<file path="config.mk">
export PLATFORM = asap7
export DESIGN_NAME = flash_mem_responder_flat
export DESIGN_NICKNAME = d
export VERILOG_FILES = /design/src/rtl/flash_mem_responder_if.sv /design/src/rtl/flash_mem_responder.sv /design/src/flat_wrapper.sv
export SDC_FILE = /design/constraint.sdc
export NUM_CORES = 1
export LEC_CHECK = 0
export ABC_AREA = 1
export BUFFER_PORTS_ARGS = -buffer_cell BUFx2_ASAP7_75t_R
export CAP_MARGIN = 10
export CELL_PAD_IN_SITES_DETAIL_PLACEMENT = 0
export CELL_PAD_IN_SITES_GLOBAL_PLACEMENT = 1
export CORE_UTILIZATION = 34
export CORNER = TC
export CTS_CLUSTER_DIAMETER = 5
export DETAILED_ROUTE_END_ITERATION = 12
export PLACE_DENSITY = 0.75
export SETUP_SLACK_MARGIN = 50.0
export SYNTH_ARGS = -nofsm -noshare
export SYNTH_HDL_FRONTEND = slang
export SYNTH_SLANG_ARGS = --single-unit
</file>
<file path="constraint.sdc">
# times in ps, capacitances in fF
create_clock -name clk -period 260 [get_ports clk]
set_input_delay 52 -clock clk [delete_from_list [all_inputs] [get_ports clk]]
set_output_delay 52 -clock clk [all_outputs]
set_load 2 [all_outputs]
</file>
<file path="src/rtl/flash_mem_responder_if.sv">
`default_nettype none
// ============================================================================
// Module      : flash_mem_responder_if
// Description : Avalon-MM read-only bus between a master and flash_mem_responder.
// Revision    : 1.0 - initial release
// ============================================================================
interface flash_mem_responder_if;
   logic        flash_mem_read;
   logic [22:0] flash_mem_address;
   logic [3:0]  flash_mem_byteenable;
   logic        flash_mem_waitrequest;
   logic [31:0] flash_mem_readdata;
   logic        flash_mem_readdatavalid;

   modport master (
      output flash_mem_read,
      output flash_mem_address,
      output flash_mem_byteenable,
      input  flash_mem_waitrequest,
      input  flash_mem_readdata,
      input  flash_mem_readdatavalid
   );

   modport slave (
      input  flash_mem_read,
      input  flash_mem_address,
      input  flash_mem_byteenable,
      output flash_mem_waitrequest,
      output flash_mem_readdata,
      output flash_mem_readdatavalid
   );
endinterface
`default_nettype wire

</file>
<file path="src/rtl/flash_mem_responder.sv">
`default_nettype none
// ============================================================================
// Module      : flash_mem_responder
// Description : Avalon-MM read responder emulating a flash with wait states
//               in front of a fixed-latency backing memory.
// Revision    : 1.0 - initial release
// ============================================================================
module flash_mem_responder #(
   parameter logic [22:0] MAX_ADDR    = 23'h7FFFF,
   parameter int          WAIT_STATES = 2,
   parameter int          MEM_LATENCY = 1
) (
   input  wire logic        clk,
   input  wire logic        reset_n,
   flash_mem_responder_if.slave bus,
   output logic             mem_rd,
   output logic [22:0]      mem_addr,
   input  wire logic [31:0] mem_rdata,
   output logic             err_range
);

   typedef enum logic [1:0] {
      IDLE  = 2'd0,
      STALL = 2'd1,
      FETCH = 2'd2,
      RESP  = 2'd3
   } state_t;

   localparam logic [3:0] c_ws_load   = 4'(WAIT_STATES > 0 ? WAIT_STATES - 1 : 0);
   localparam logic [3:0] c_lat_load  = 4'(MEM_LATENCY - 1);
   localparam bit         c_zero_wait = (WAIT_STATES == 0);

   state_t      r_state;
   state_t      w_state_nxt;
   logic [3:0]  r_cnt;
   logic [3:0]  w_cnt_nxt;
   logic [22:0] r_addr;
   logic [3:0]  r_be;
   logic        r_oor;
   logic [31:0] r_rdata;

   logic        w_latch;
   logic        w_accept;
   logic        w_wait;
   logic        w_capture;
   logic        w_addr_oor;
   logic        w_oor;
   logic [22:0] w_acc_addr;
   logic [31:0] w_lane_mask;

   // With zero wait states the accept happens in IDLE, before anything is latched.
   assign w_addr_oor  = (bus.flash_mem_address > MAX_ADDR);
   assign w_oor       = (r_state == IDLE) ? w_addr_oor : r_oor;
   assign w_acc_addr  = (r_state == IDLE) ? bus.flash_mem_address : r_addr;
   assign w_lane_mask = {{8{r_be[3]}}, {8{r_be[2]}}, {8{r_be[1]}}, {8{r_be[0]}}};

   always_comb begin
      w_state_nxt = r_state;
      w_cnt_nxt   = r_cnt;
      w_latch     = 1'b0;
      w_accept    = 1'b0;
      w_wait      = 1'b1;
      w_capture   = 1'b0;
      case (r_state)
         IDLE: begin
            if (bus.flash_mem_read) begin
               w_latch = 1'b1;
               if (c_zero_wait) begin
                  w_wait      = 1'b0;
                  w_accept    = 1'b1;
                  w_cnt_nxt   = c_lat_load;
                  w_state_nxt = FETCH;
               end else begin
                  w_cnt_nxt   = c_ws_load;
                  w_state_nxt = STALL;
               end
            end else begin
               w_wait = 1'b0;
            end
         end
         STALL: begin
            if (!bus.flash_mem_read) begin
               w_cnt_nxt   = 4'd0;
               w_state_nxt = IDLE;
            end else if (r_cnt != 4'd0) begin
               w_cnt_nxt = r_cnt - 4'd1;
            end else begin
               w_wait      = 1'b0;
               w_accept    = 1'b1;
               w_cnt_nxt   = c_lat_load;
               w_state_nxt = FETCH;
            end
         end
         FETCH: begin
            if (r_cnt != 4'd0) begin
               w_cnt_nxt = r_cnt - 4'd1;
            end else begin
               w_capture   = 1'b1;
               w_state_nxt = RESP;
            end
         end
         RESP: begin
            w_state_nxt = IDLE;
         end
         default: begin
            w_cnt_nxt   = 4'd0;
            w_state_nxt = IDLE;
         end
      endcase
   end

   always_ff @(posedge clk or negedge reset_n) begin
      if (!reset_n) begin
         r_state <= IDLE;
         r_cnt   <= 4'd0;
         r_addr  <= 23'd0;
         r_be    <= 4'd0;
         r_oor   <= 1'b0;
         r_rdata <= 32'd0;
      end else begin
         r_state <= w_state_nxt;
         r_cnt   <= w_cnt_nxt;
         if (w_latch) begin
            r_addr <= bus.flash_mem_address;
            r_be   <= bus.flash_mem_byteenable;
            r_oor  <= w_addr_oor;
         end
         // Out-of-range reads return erased flash, still subject to lane masking.
         if (w_capture) begin
            r_rdata <= (r_oor ? 32'hFFFF_FFFF : mem_rdata) & w_lane_mask;
         end
      end
   end

   // Reset gates the combinational outputs so they settle immediately.
   assign mem_rd    = reset_n & w_accept & ~w_oor;
   assign err_range = reset_n & w_accept & w_oor;
   assign mem_addr  = mem_rd ? w_acc_addr : r_addr;

   assign bus.flash_mem_waitrequest   = ~reset_n | w_wait;
   assign bus.flash_mem_readdata      = r_rdata;
   assign bus.flash_mem_readdatavalid = (r_state == RESP);

endmodule
`default_nettype wire

</file>
<file path="src/flat_wrapper.sv">
// flat-port wrapper written by rule: the top's interface ports become plain ports
module flash_mem_responder_flat 
#(
   parameter logic [22:0] MAX_ADDR    = 23'h7FFFF,
   parameter int          WAIT_STATES = 2,
   parameter int          MEM_LATENCY = 1
)
  (clk, reset_n, mem_rd, mem_addr, mem_rdata, err_range, bus_flash_mem_read, bus_flash_mem_address, bus_flash_mem_byteenable, bus_flash_mem_waitrequest, bus_flash_mem_readdata, bus_flash_mem_readdatavalid);
  flash_mem_responder_if bus_i ();
  input  wire logic clk;
  input  wire logic reset_n;
  output logic mem_rd;
  output logic [22:0] mem_addr;
  input  wire logic [31:0] mem_rdata;
  output logic err_range;
  input wire logic [$bits(bus_i.flash_mem_read)-1:0] bus_flash_mem_read;
  input wire logic [$bits(bus_i.flash_mem_address)-1:0] bus_flash_mem_address;
  input wire logic [$bits(bus_i.flash_mem_byteenable)-1:0] bus_flash_mem_byteenable;
  output wire logic [$bits(bus_i.flash_mem_waitrequest)-1:0] bus_flash_mem_waitrequest;
  output wire logic [$bits(bus_i.flash_mem_readdata)-1:0] bus_flash_mem_readdata;
  output wire logic [$bits(bus_i.flash_mem_readdatavalid)-1:0] bus_flash_mem_readdatavalid;
  assign bus_i.flash_mem_read = bus_flash_mem_read;
  assign bus_i.flash_mem_address = bus_flash_mem_address;
  assign bus_i.flash_mem_byteenable = bus_flash_mem_byteenable;
  assign bus_flash_mem_waitrequest = bus_i.flash_mem_waitrequest;
  assign bus_flash_mem_readdata = bus_i.flash_mem_readdata;
  assign bus_flash_mem_readdatavalid = bus_i.flash_mem_readdatavalid;
  flash_mem_responder #(.MAX_ADDR(MAX_ADDR), .WAIT_STATES(WAIT_STATES), .MEM_LATENCY(MEM_LATENCY)) u_core (.clk(clk), .reset_n(reset_n), .bus(bus_i), .mem_rd(mem_rd), .mem_addr(mem_addr), .mem_rdata(mem_rdata), .err_range(err_range));
endmodule
</file>
==> out/qor.txt, run 1 <==
status = finished, violations left
failing checks = negative setup slack
final worst path period share = 116%
CTS tree = built
# port buffers = 120
M2 Routed Length = 447 um
DR DRC count = 0
Pwr Density = 27,300 nW/um^2
area delta synth->final = 65.2%
detailed placement HPWL = 775 um
# H-tree levels = 3
largest net degree at the start of global routing = 67
grt total ovfl = 0
Distinct cells, synth = 24
Slew Limit Fails = 0
final net count = 719
unrepaired setup endpoints after global routing = yes
ratio of cells with drive above 1 in the final layout = 55.8%
crit end category = output port
placed cells = 623
leakage power figure = 71.6 nW
Clock Latency Late Sink = 61 ps
most frequent cells in the layout = 146 x BUFx3, 70 x INVx1, 66 x BUFx2, 66 x DFFASRHQNx1, 66 x TIEHIx1
clk_skew = 3.35 ps
total track usage = 7.69%
slew margin rel. = 26.4%
Pre-antenna DRT Iters = 4
commonest non-fill, non-tap cell in the layout = BUFx3
global-route wire length before repair = 1.94 mm
Seq/Total Area, Yosys = 50.2%
number of max-cap violations = 0
num rows = 44
Critical Path Source Type = flip-flop
ranking of synthesized cells by area = DFFASRHQNx1 50%, OAI21x1 9.6%, OA21x2 6.8%
worst setup margin = -41.5 ps
share of the synthesized area in the top cell type = 50.2%
Mean Syn Cell Area = 0.143 sq um
Initial Util = 34.8%
ANT cells = 0
die width = 14.1 um
crit path DAT = 250 ps
M4 wire length = 146 um
Yosys top cell by area = DFFASRHQNx1
die height = 14.1 um
post-route insts no fill = 748
Tmin final = 302 ps
clk sink count = 66
HP Class = in2reg
M3 Wirelength = 557 um
Peak VDD IR = 5710 uV
crit-path max FO = 3
number of warnings issued by yosys = 1
I/O pin cnt = 121
die area = 199 sq um
Routed Antenna Nets = 0
# setup viols final = 12
number of global-route vias before repair = 4,043
Fmax = 3320 MHz
TritonCTS buffer count = 9
DRT iter0 DRCs = 123
Core Area = 143 sq um
CP required = 208 ps
Worst-Margin Slew = 235 ps
Worst-path clk slew = 20 ps
final-report hold violation count = 0
Post-Syn Area = 49.8 sq um
Yosys reg bits = 66
Vias/cell = 5.41
Cells after Synth = 349
CTS Buffer Depth = 2
vias post-DR = 4,043
final WL = 1.20 mm
kind of critical path = reg2out
root buffer cell = BUFx4
wire length per cell = 1.60 um
pre-CTS WS = 7.64 ps
Final GP Congestion = 0.556
==> critical path, stage by stage, from the launching register on <==
cell and delay (ps):
DFFASRHQNx1 72, BUFx3 29, NAND2x2 13, AND2x2 22
AOI21x1 11, AND2x2 24, BUFx6f 17
==> Yosys cell counts, drive strengths merged <==
cell and n:
OAI21 41, AO21 29, NOR3 1, INV 74, NAND3 1, NAND2 39, OR3 1, BUF 16
DFFASRHQN 66, XOR2 1, TIEHI 1, AND3 3, OA21 33, AOI21 5, AND2 2, NOR2 35
XNOR2 1
==> kinds of logic (layout without fill, tap and decap cells) <==
| family | count (synthesis) | count (layout) | synth area share, % |
|---|---|---|---|
| AND/OR/NAND/NOR | 82 | 83 | 15.4 |
| XOR/XNOR | 2 | 2 | 0.644 |
| flip-flops | 66 | 66 | 50.2 |
| AO/OA/AOI/OAI | 108 | 108 | 22.6 |
| other | 1 | 66 | 0.0878 |
| buffers and inverters | 90 | 335 | 11.0 |
==> through the flow <==
step                total power [mW]  util (%)  instance area (sq um)  hold WS [ps]  TNS, ps
floorplan                       1.30         -                   53.7          30.8        0
global placement                1.49      44.8                   64.2          56.8        0
detailed placement              1.50      44.8                   64.2          57.4        0
CTS                             2.11      54.5                   78.0          6.88     -189
global route                    2.33      57.5                   82.3          2.92     -444
finish                          2.24      57.5                   82.3          8.56     -218
==> final timing paths <==
check	start	to	slack, ps	depth (start not counted)
worst max-delay path	u_core.r_state[1]	err_range	-42	6
worst min-delay path	bus_flash_mem_address[11]	u_core.r_addr[11]	9	2
worst max register to register	u_core.r_state[0]	u_core.r_cnt[0]	-25	13
worst min register to register	u_core.bus.flash_mem_readdata[31]	u_core.bus.flash_mem_readdata[31]	70	2
max in group asynchronous	reset_n	u_core.r_addr[14]	154	2
min in group asynchronous	reset_n	u_core.bus.flash_mem_readdata[14]	37	2
==> report_power, final <==
part | leakage (nW) | switching (mW) | internal (mW)
clock | 1.59 | 0.0958 | 0.0898
sequential | 11.2 | 0.0940 | 0.501
combinational | 58.8 | 0.659 | 0.804
total | 71.6 | 0.849 | 1.39
==> per-layer routing <==
layer | global-route usage [%] | vias up | part of all wire (%)
M4 | 4.05 | 55 | 12
M6 | 0 | 0 | 0
M5 | 2.60 | 0 | 3.8
M1 | - | 1621 | -
M3 | 14.5 | 240 | 47
M2 | 16.7 | 2127 | 37
M7 | 0 | - | 0
==> cell type report <==
type / count / area (sq um)
Inverter: 74 / 3.31
Sequential cell: 66 / 25.0
Clock buffer: 14 / 1.39
Fill cell: 739 / 60.7
Tie cell: 66 / 2.89
Tap cell: 88 / 2.57
Timing Repair Buffer: 247 / 24.0
Multi-Input combinational cell: 193 / 23.1
==> repair_timing <==
item                       in CTS  in global routing
gates resized for setup       147                 30
gates cloned                   11                  0
hold buffers                    0                  0
pin swaps                      54                 36
setup buffers                  72                 28
setup endpoints to repair     123                125
==> flip-flops by register name, indices dropped and copies added (netlist names) <==
name                           flops
u_core.bus.flash_mem_readdata     32
u_core.r_addr                     23
u_core.r_be                        4
u_core.r_cnt                       4
u_core.r_state                     2
u_core.r_oor                       1
(Power assumes the default switching activity.)
==> run 2: changes to the inputs <==
--- a/config.mk
+++ b/config.mk
@@ -14,7 +14,7 @@
 export CORNER = TC
 export CTS_CLUSTER_DIAMETER = 5
 export DETAILED_ROUTE_END_ITERATION = 12
-export PLACE_DENSITY = 0.75
+export PLACE_DENSITY_LB_ADDON = 0.1
 export SETUP_SLACK_MARGIN = 50.0
 export SYNTH_ARGS = -nofsm -noshare
 export SYNTH_HDL_FRONTEND = slang
==> run 2 against run 1 <==
  * The run still ends with negative setup slack unresolved
  * Worst setup slack worse by 3.8 ps
  * Sequential share of layout area increased by 2.2 points
  * Cell count fell by 3.5%
  * Critical path depth stayed put
  * Non-clock buffer count fell by 27
  * Cell area is 6.7% lower
  * Fmax down 1.3%
  * Global-route usage down 0.50 points
  * Combinational power decreased by 12%
  * Register-to-register slack got worse by 15 ps
==> out/qor.txt, run 2 (synthesis gave the netlist of run 1 again) <==
Fillers = 843 (+14%)
most frequent cells in the layout = 143 x BUFx3, 69 x INVx1, 66 x DFFASRHQNx1, 66 x TIEHIx1, 63 x BUFx2
crit path DAT = 253 ps (+4 ps)
Critical Path Source Type = flip-flop
root buffer cell = BUFx4
post-route insts no fill = 722 (-3.5%)
Peak VDD IR = 4960 uV (-13%)
final instance area = 76.8 sq um (-6.7%)
Vias/cell = 5.46 (+1.0%)
# H-tree levels = 3 (unchanged)
die width = 14.1 um (unchanged)
Slew Limit Fails = 0 (unchanged)
die height = 14.1 um (unchanged)
failing checks = negative setup slack
Core Area = 143 sq um (unchanged)
CP required = 208 ps (about the same)
Reg2Reg Launch Point = u_core.r_state[1]
dpl cell area = 64.2 sq um (+0.14%)
global-route wire length before repair = 1.80 mm (-7.0%)
max FFs per register = 32 (unchanged)
number of max-cap violations = 0 (unchanged)
Worst R2R Setup Slack = -40 ps (-15 ps)
HP Class = in2reg
Hold Buf Count CTS = 0 (unchanged)
placed cells = 624 (+0.16%)
R2R depth = 12 (-1)
DR DRC count = 0 (unchanged)
DRT iter0 DRCs = 55 (-55%)
final WL = 1.12 mm (-6.5%)
# port buffers = 120 (unchanged)
CTS Buffer Depth = 2 (unchanged)
grt total ovfl = 0 (unchanged)
crit end category = output port
crit-path max FO = 4 (+1)
final net count = 691 (-3.9%)
commonest non-fill, non-tap cell in the layout = BUFx3
clk sink count = 66 (unchanged)
status = finished, violations left
Pre-antenna DRT Iters = 4 (unchanged)
Initial Util = 34.8% (unchanged)
Worst-Margin Slew = 116 ps (-119 ps)
hold_sp = bus_flash_mem_address[16]
unrepaired setup endpoints after global routing = yes
r2r endpoint = u_core.r_state[1]
Multi-input gate area = 21.4 sq um (-7.3%)
die area = 199 sq um (unchanged)
I/O pin cnt = 121 (unchanged)
vias post-DR = 3,942 (-2.5%)
leakage power figure = 60.9 nW (-15%)
TritonCTS buffer count = 9 (unchanged)
final worst path period share = 117% (+1.5 points)
Clock Latency Late Sink = 62 ps (about the same)
final-report hold violation count = 0 (unchanged)
hold path cells = 2 (unchanged)
largest net degree at the start of global routing = 37 (-45%)
Tmin final = 305 ps (+3.84 ps)
clk_skew = 3.40 ps (+0.0527 ps)
area delta synth->final = 54.2%
worst setup margin = -45.4 ps (-3.83 ps)
setup TNS = -193 ps (+25.5 ps)
detailed placement HPWL = 780 um (+0.70%)
CTS tree = built
total track usage = 7.20% (-0.50 points)
kind of critical path = reg2out
wire length per cell = 1.55 um (-3.1%)
num rows = 44 (unchanged)
number of global-route vias before repair = 3,968 (-1.9%)
Final GP Congestion = 0.536 (-3.5%)
Worst-path clk slew = 22 ps (+2 ps)
Routed Antenna Nets = 0 (unchanged)
pre-CTS WS = 8.86 ps (+1.22 ps)
slew margin rel. = 63.8% (+37 points)
Pwr Density = 27,300 nW/um^2 (+0.22%)
ANT cells = 0 (unchanged)
# setup viols final = 15 (+3)
ratio of cells with drive above 1 in the final layout = 50.2% (-5.6 points)
Worst Hold Path EP = u_core.r_addr[16]
Fmax = 3270 MHz (-1.3%)
sequential cell area = 25.0 sq um (unchanged)
run 2: worst max-delay path, stage by stage, from the launching register on:
cell	delay, ps
DFFASRHQNx1	83
NAND3x1	31
INVx2	13
AND3x4	28
INVx2	8
NOR2x1	8
BUFx3	21
run 2: worst max-delay path by stage:
| stage | startpoint | to | slack, ps | depth (start not counted) |
|---|---|---|---|---|
| after floorplan | u_core.r_state[0] | mem_rd | 15 | 6 |
| after global routing | u_core.r_state[1] | mem_rd | -56 | 6 |
| after CTS | u_core.r_state[1] | mem_rd | -53 | 6 |
| final | u_core.r_state[1] | mem_rd | -45 | 6 |
| after global placement | u_core.r_state[0] | mem_rd | 9 | 7 |
| after detailed placement | u_core.r_state[0] | mem_rd | 9 | 7 |
run 2: cell type report:
cell class | instances | share of cell area, %
tap | 88 | 3.34
sequential | 66 | 32.6
tie | 66 | 3.76
multi-input combinational | 192 | 27.9
timing repair buffer | 220 | 25.7
clock inverter | 1 | 0.0949
inverter | 74 | 4.33
clock buffer | 15 | 2.30
run 2: report_power, final:
| group | internal, mW | leakage (nW) | switching, mW |
|---|---|---|---|
| clock network | 0.122 | 2.24 | 0.103 |
| logic | 0.694 | 47.5 | 0.584 |
| registers | 0.500 | 11.2 | 0.0960 |
run 2: routing by layer:
| metal | wire (um) | vias up | GRT usage (%) |
|---|---|---|---|
| M1 | - | 1566 | - |
| M2 | 419 | 2123 | 15.4 |
| M3 | 529 | 194 | 13.3 |
| M4 | 117 | 59 | 3.58 |
| M5 | 53 | 0 | 3.27 |
| M6 | 0 | 0 | 0 |
| M7 | 0 | - | 0 |
run 2: through the flow:
stage	power, mW	hold slack (ps)	utilization, %
4_1_cts	2.03	4.68	52.0
2_1_floorplan	1.30	30.8	-
3_3_place_gp	1.50	56.6	44.9
3_5_place_dp	1.51	57.1	44.9
6_report	2.10	7.00	53.7
5_1_grt	2.18	1.48	53.7
run 2: what timing repair did:
action	4_1_cts	5_1_grt
endpoints found under the setup margin	124	125
setup buffers	62	16
endpoints found under the hold margin	0	0
cloned	4	0
gates resized for setup	98	17
pin swaps	27	18
==> run 3: changes to the inputs <==
--- a/config.mk
+++ b/config.mk
@@ -14,7 +14,7 @@
 export CORNER = TC
 export CTS_CLUSTER_DIAMETER = 5
 export DETAILED_ROUTE_END_ITERATION = 12
-export PLACE_DENSITY_LB_ADDON = 0.1
+export PLACE_DENSITY = 0.74
 export SETUP_SLACK_MARGIN = 50.0
 export SYNTH_ARGS = -nofsm -noshare
 export SYNTH_HDL_FRONTEND = slang
==> run 3 against run 2 <==
  * The flow still finishes with violations (negative setup slack)
  * Sequential share of layout area down 1.3 points
  * Cell area up 4.1%
  * Hold slack better by 0.41 ps
  * Fmax up 1.8%
  * Routed wire length up 3.8%
  * Power up 5.1%
  * Register-to-register slack better by 36 ps
  * Global-route usage up 0.36 points
  * Worst setup slack better by 5.5 ps
  * Sequential cell count unchanged
  * Non-clock buffer count up 5
  * Clock power up 7%
  * Critical endpoint unchanged
==> out/qor.txt, run 3 (synthesis gave the netlist of run 1 again) <==
status = finished, violations left
failing checks = negative setup slack
crit-path max FO = 3 (-1)
die width = 14.1 um (unchanged)
worst setup margin = -39.8 ps (+5.54 ps)
most frequent cells in the layout = 138 x BUFx3, 71 x INVx1, 66 x DFFASRHQNx1, 66 x TIEHIx1, 64 x BUFx2
# setup viols final = 14 (-1)
M3 Wirelength = 527 um (-0.38%)
I/O pin cnt = 121 (unchanged)
TritonCTS buffer count = 9 (unchanged)
final instance area = 80.0 sq um (+4.1%)
CP endpoint = mem_rd
Critical Path Source Type = flip-flop
grt total ovfl = 0 (unchanged)
commonest non-fill, non-tap cell in the layout = BUFx3
DRT iter0 DRCs = 78 (+42%)
final net count = 696 (+0.72%)
kind of critical path = reg2out
Vias/cell = 5.57 (+2.1%)
clk_skew = 3.54 ps (+0.139 ps)
dpl cell area = 64.1 sq um (-0.23%)
area delta synth->final = 60.5%
crit path DAT = 248 ps (-6 ps)
wire length per cell = 1.60 um (+3.2%)
CTS tree = built
start point of the critical path = u_core.r_state[1]
final WL = 1.16 mm (+3.8%)
leakage power figure = 67.1 nW (+10%)
Reg2Reg Launch Point = u_core.r_state[1]
sequential cell area = 25.0 sq um (unchanged)
Pwr Density = 27,600 nW/um^2 (+1.0%)
crit end category = output port
Worst-Margin Slew = 184 ps (+68.3 ps)
number of max-cap violations = 0 (unchanged)
Final GP Congestion = 0.554 (+3.4%)
vias post-DR = 4,046 (+2.6%)
M2 Routed Length = 435 um (+3.8%)
r2r endpoint = u_core.bus.flash_mem_readdata[2]
Pre-antenna DRT Iters = 4 (unchanged)
Worst-path clk slew = 21 ps (about the same)
# H-tree levels = 3 (unchanged)
Fillers = 756 (-10%)
Initial Util = 34.8% (unchanged)
Core Area = 143 sq um (unchanged)
Slew Limit Fails = 0 (unchanged)
M4 wire length = 153 um (+31%)
CP required = 208 ps (about the same)
HP Class = in2reg
largest net degree at the start of global routing = 58 (+57%)
# port buffers = 120 (unchanged)
die area = 199 sq um (unchanged)
unrepaired setup endpoints after global routing = yes
WHS = 7.40 ps (+0.406 ps)
CTS Buffer Depth = 2 (unchanged)
Routed Antenna Nets = 0 (unchanged)
slew margin rel. = 42.4% (-21 points)
detailed placement HPWL = 796 um (+2.0%)
Worst R2R Setup Slack = -3 ps (+36 ps)
Multi-input gate area = 23.0 sq um (+7.4%)
root buffer cell = BUFx4
final worst path period share = 115% (-2.1 points)
number of global-route vias before repair = 3,928 (-1.0%)
ANT cells = 0 (unchanged)
clk sink count = 66 (unchanged)
ratio of cells with drive above 1 in the final layout = 54.9% (+4.7 points)
global-route wire length before repair = 1.89 mm (+5.0%)
num rows = 44 (unchanged)
Tmin final = 300 ps (-5.54 ps)
max FFs per register = 32 (unchanged)
die height = 14.1 um (unchanged)
total track usage = 7.56% (+0.36 points)
DR DRC count = 0 (unchanged)
R2R depth = 9 (-3)
Peak VDD IR = 5400 uV (+8.8%)
final-report hold violation count = 0 (unchanged)
Fmax = 3340 MHz (+1.8%)
Clock Latency Late Sink = 62 ps (about the same)
==> run 3: layer usage <==
metal  GRT usage, %  part of all wire (%)  vias to the layer above
M7                0                     0                        -
M4             4.09                    13                       55
M2             16.9                    37                     2180
M5             2.85                   3.8                        0
M3             13.6                    45                      236
M1                -                     -                     1575
M6                0                     0                        0
==> run 3: per-stage QoR <==
| stage | utilization [%] | power (mW) | TNS [ps] | setup WS, ps | instances |
|---|---|---|---|---|---|
| floorplan | - | 1.30 | 0 | 14.8 | 414 |
| global placement | 44.8 | 1.50 | 0 | 14.9 | 623 |
| detailed placement | 44.8 | 1.51 | 0 | 10.4 | 623 |
| CTS | 53.6 | 2.11 | -208 | -43.2 | 707 |
| global route | 55.9 | 2.29 | -320 | -54.8 | 726 |
| finish | 55.9 | 2.21 | -126 | -39.8 | 726 |
==> run 3: worst max-delay path, stage by stage, from the launching register on <==
cell,delay [ps]
DFFASRHQNx1,77
NAND3x1,18
INVx1,16
AND3x2,33
INVx1,12
NOR2x1,10
BUFx3,19
==> run 3: how the worst min path moves through the flow <==
stage / start / endpoint / slack [ps] / cells after the start
floorplan: reset_n / u_core.bus.flash_mem_readdata[0] / 31 / 0
global placement: u_core.bus.flash_mem_readdata[2] / u_core.bus.flash_mem_readdata[2] / 57 / 1
detailed placement: u_core.bus.flash_mem_readdata[30] / u_core.bus.flash_mem_readdata[30] / 57 / 1
CTS: bus_flash_mem_byteenable[3] / u_core.r_be[3] / 5 / 2
global route: bus_flash_mem_byteenable[3] / u_core.r_be[3] / 2 / 2
finish: bus_flash_mem_address[16] / u_core.r_addr[16] / 7 / 2
==> run 3: report_power, final <==
part           internal, mW  leakage, nW  total [mW]  switching, mW
clock                 0.139         2.54       0.241          0.102
sequential            0.500         11.2       0.597         0.0966
combinational         0.733         53.4        1.37          0.635
total                  1.37         67.1        2.21          0.834
==> run 3: timing repair <==
action,in CTS,in global routing
hold endpoints to repair,9,0
setup buffers,62,19
gates cloned,6,0
pin swaps,26,26
resized for setup,129,30
hold buffers,1,0
setup endpoints to repair,124,125
==> run 3: cell type report <==
cell class,count,area share [%]
Clock buffer,15,2.44
Inverter,74,4.21
Multi-Input combinational cell,192,28.8
Sequential cell,66,31.3
Tap cell,88,3.21
Tie cell,66,3.61
Timing Repair Buffer,225,26.5
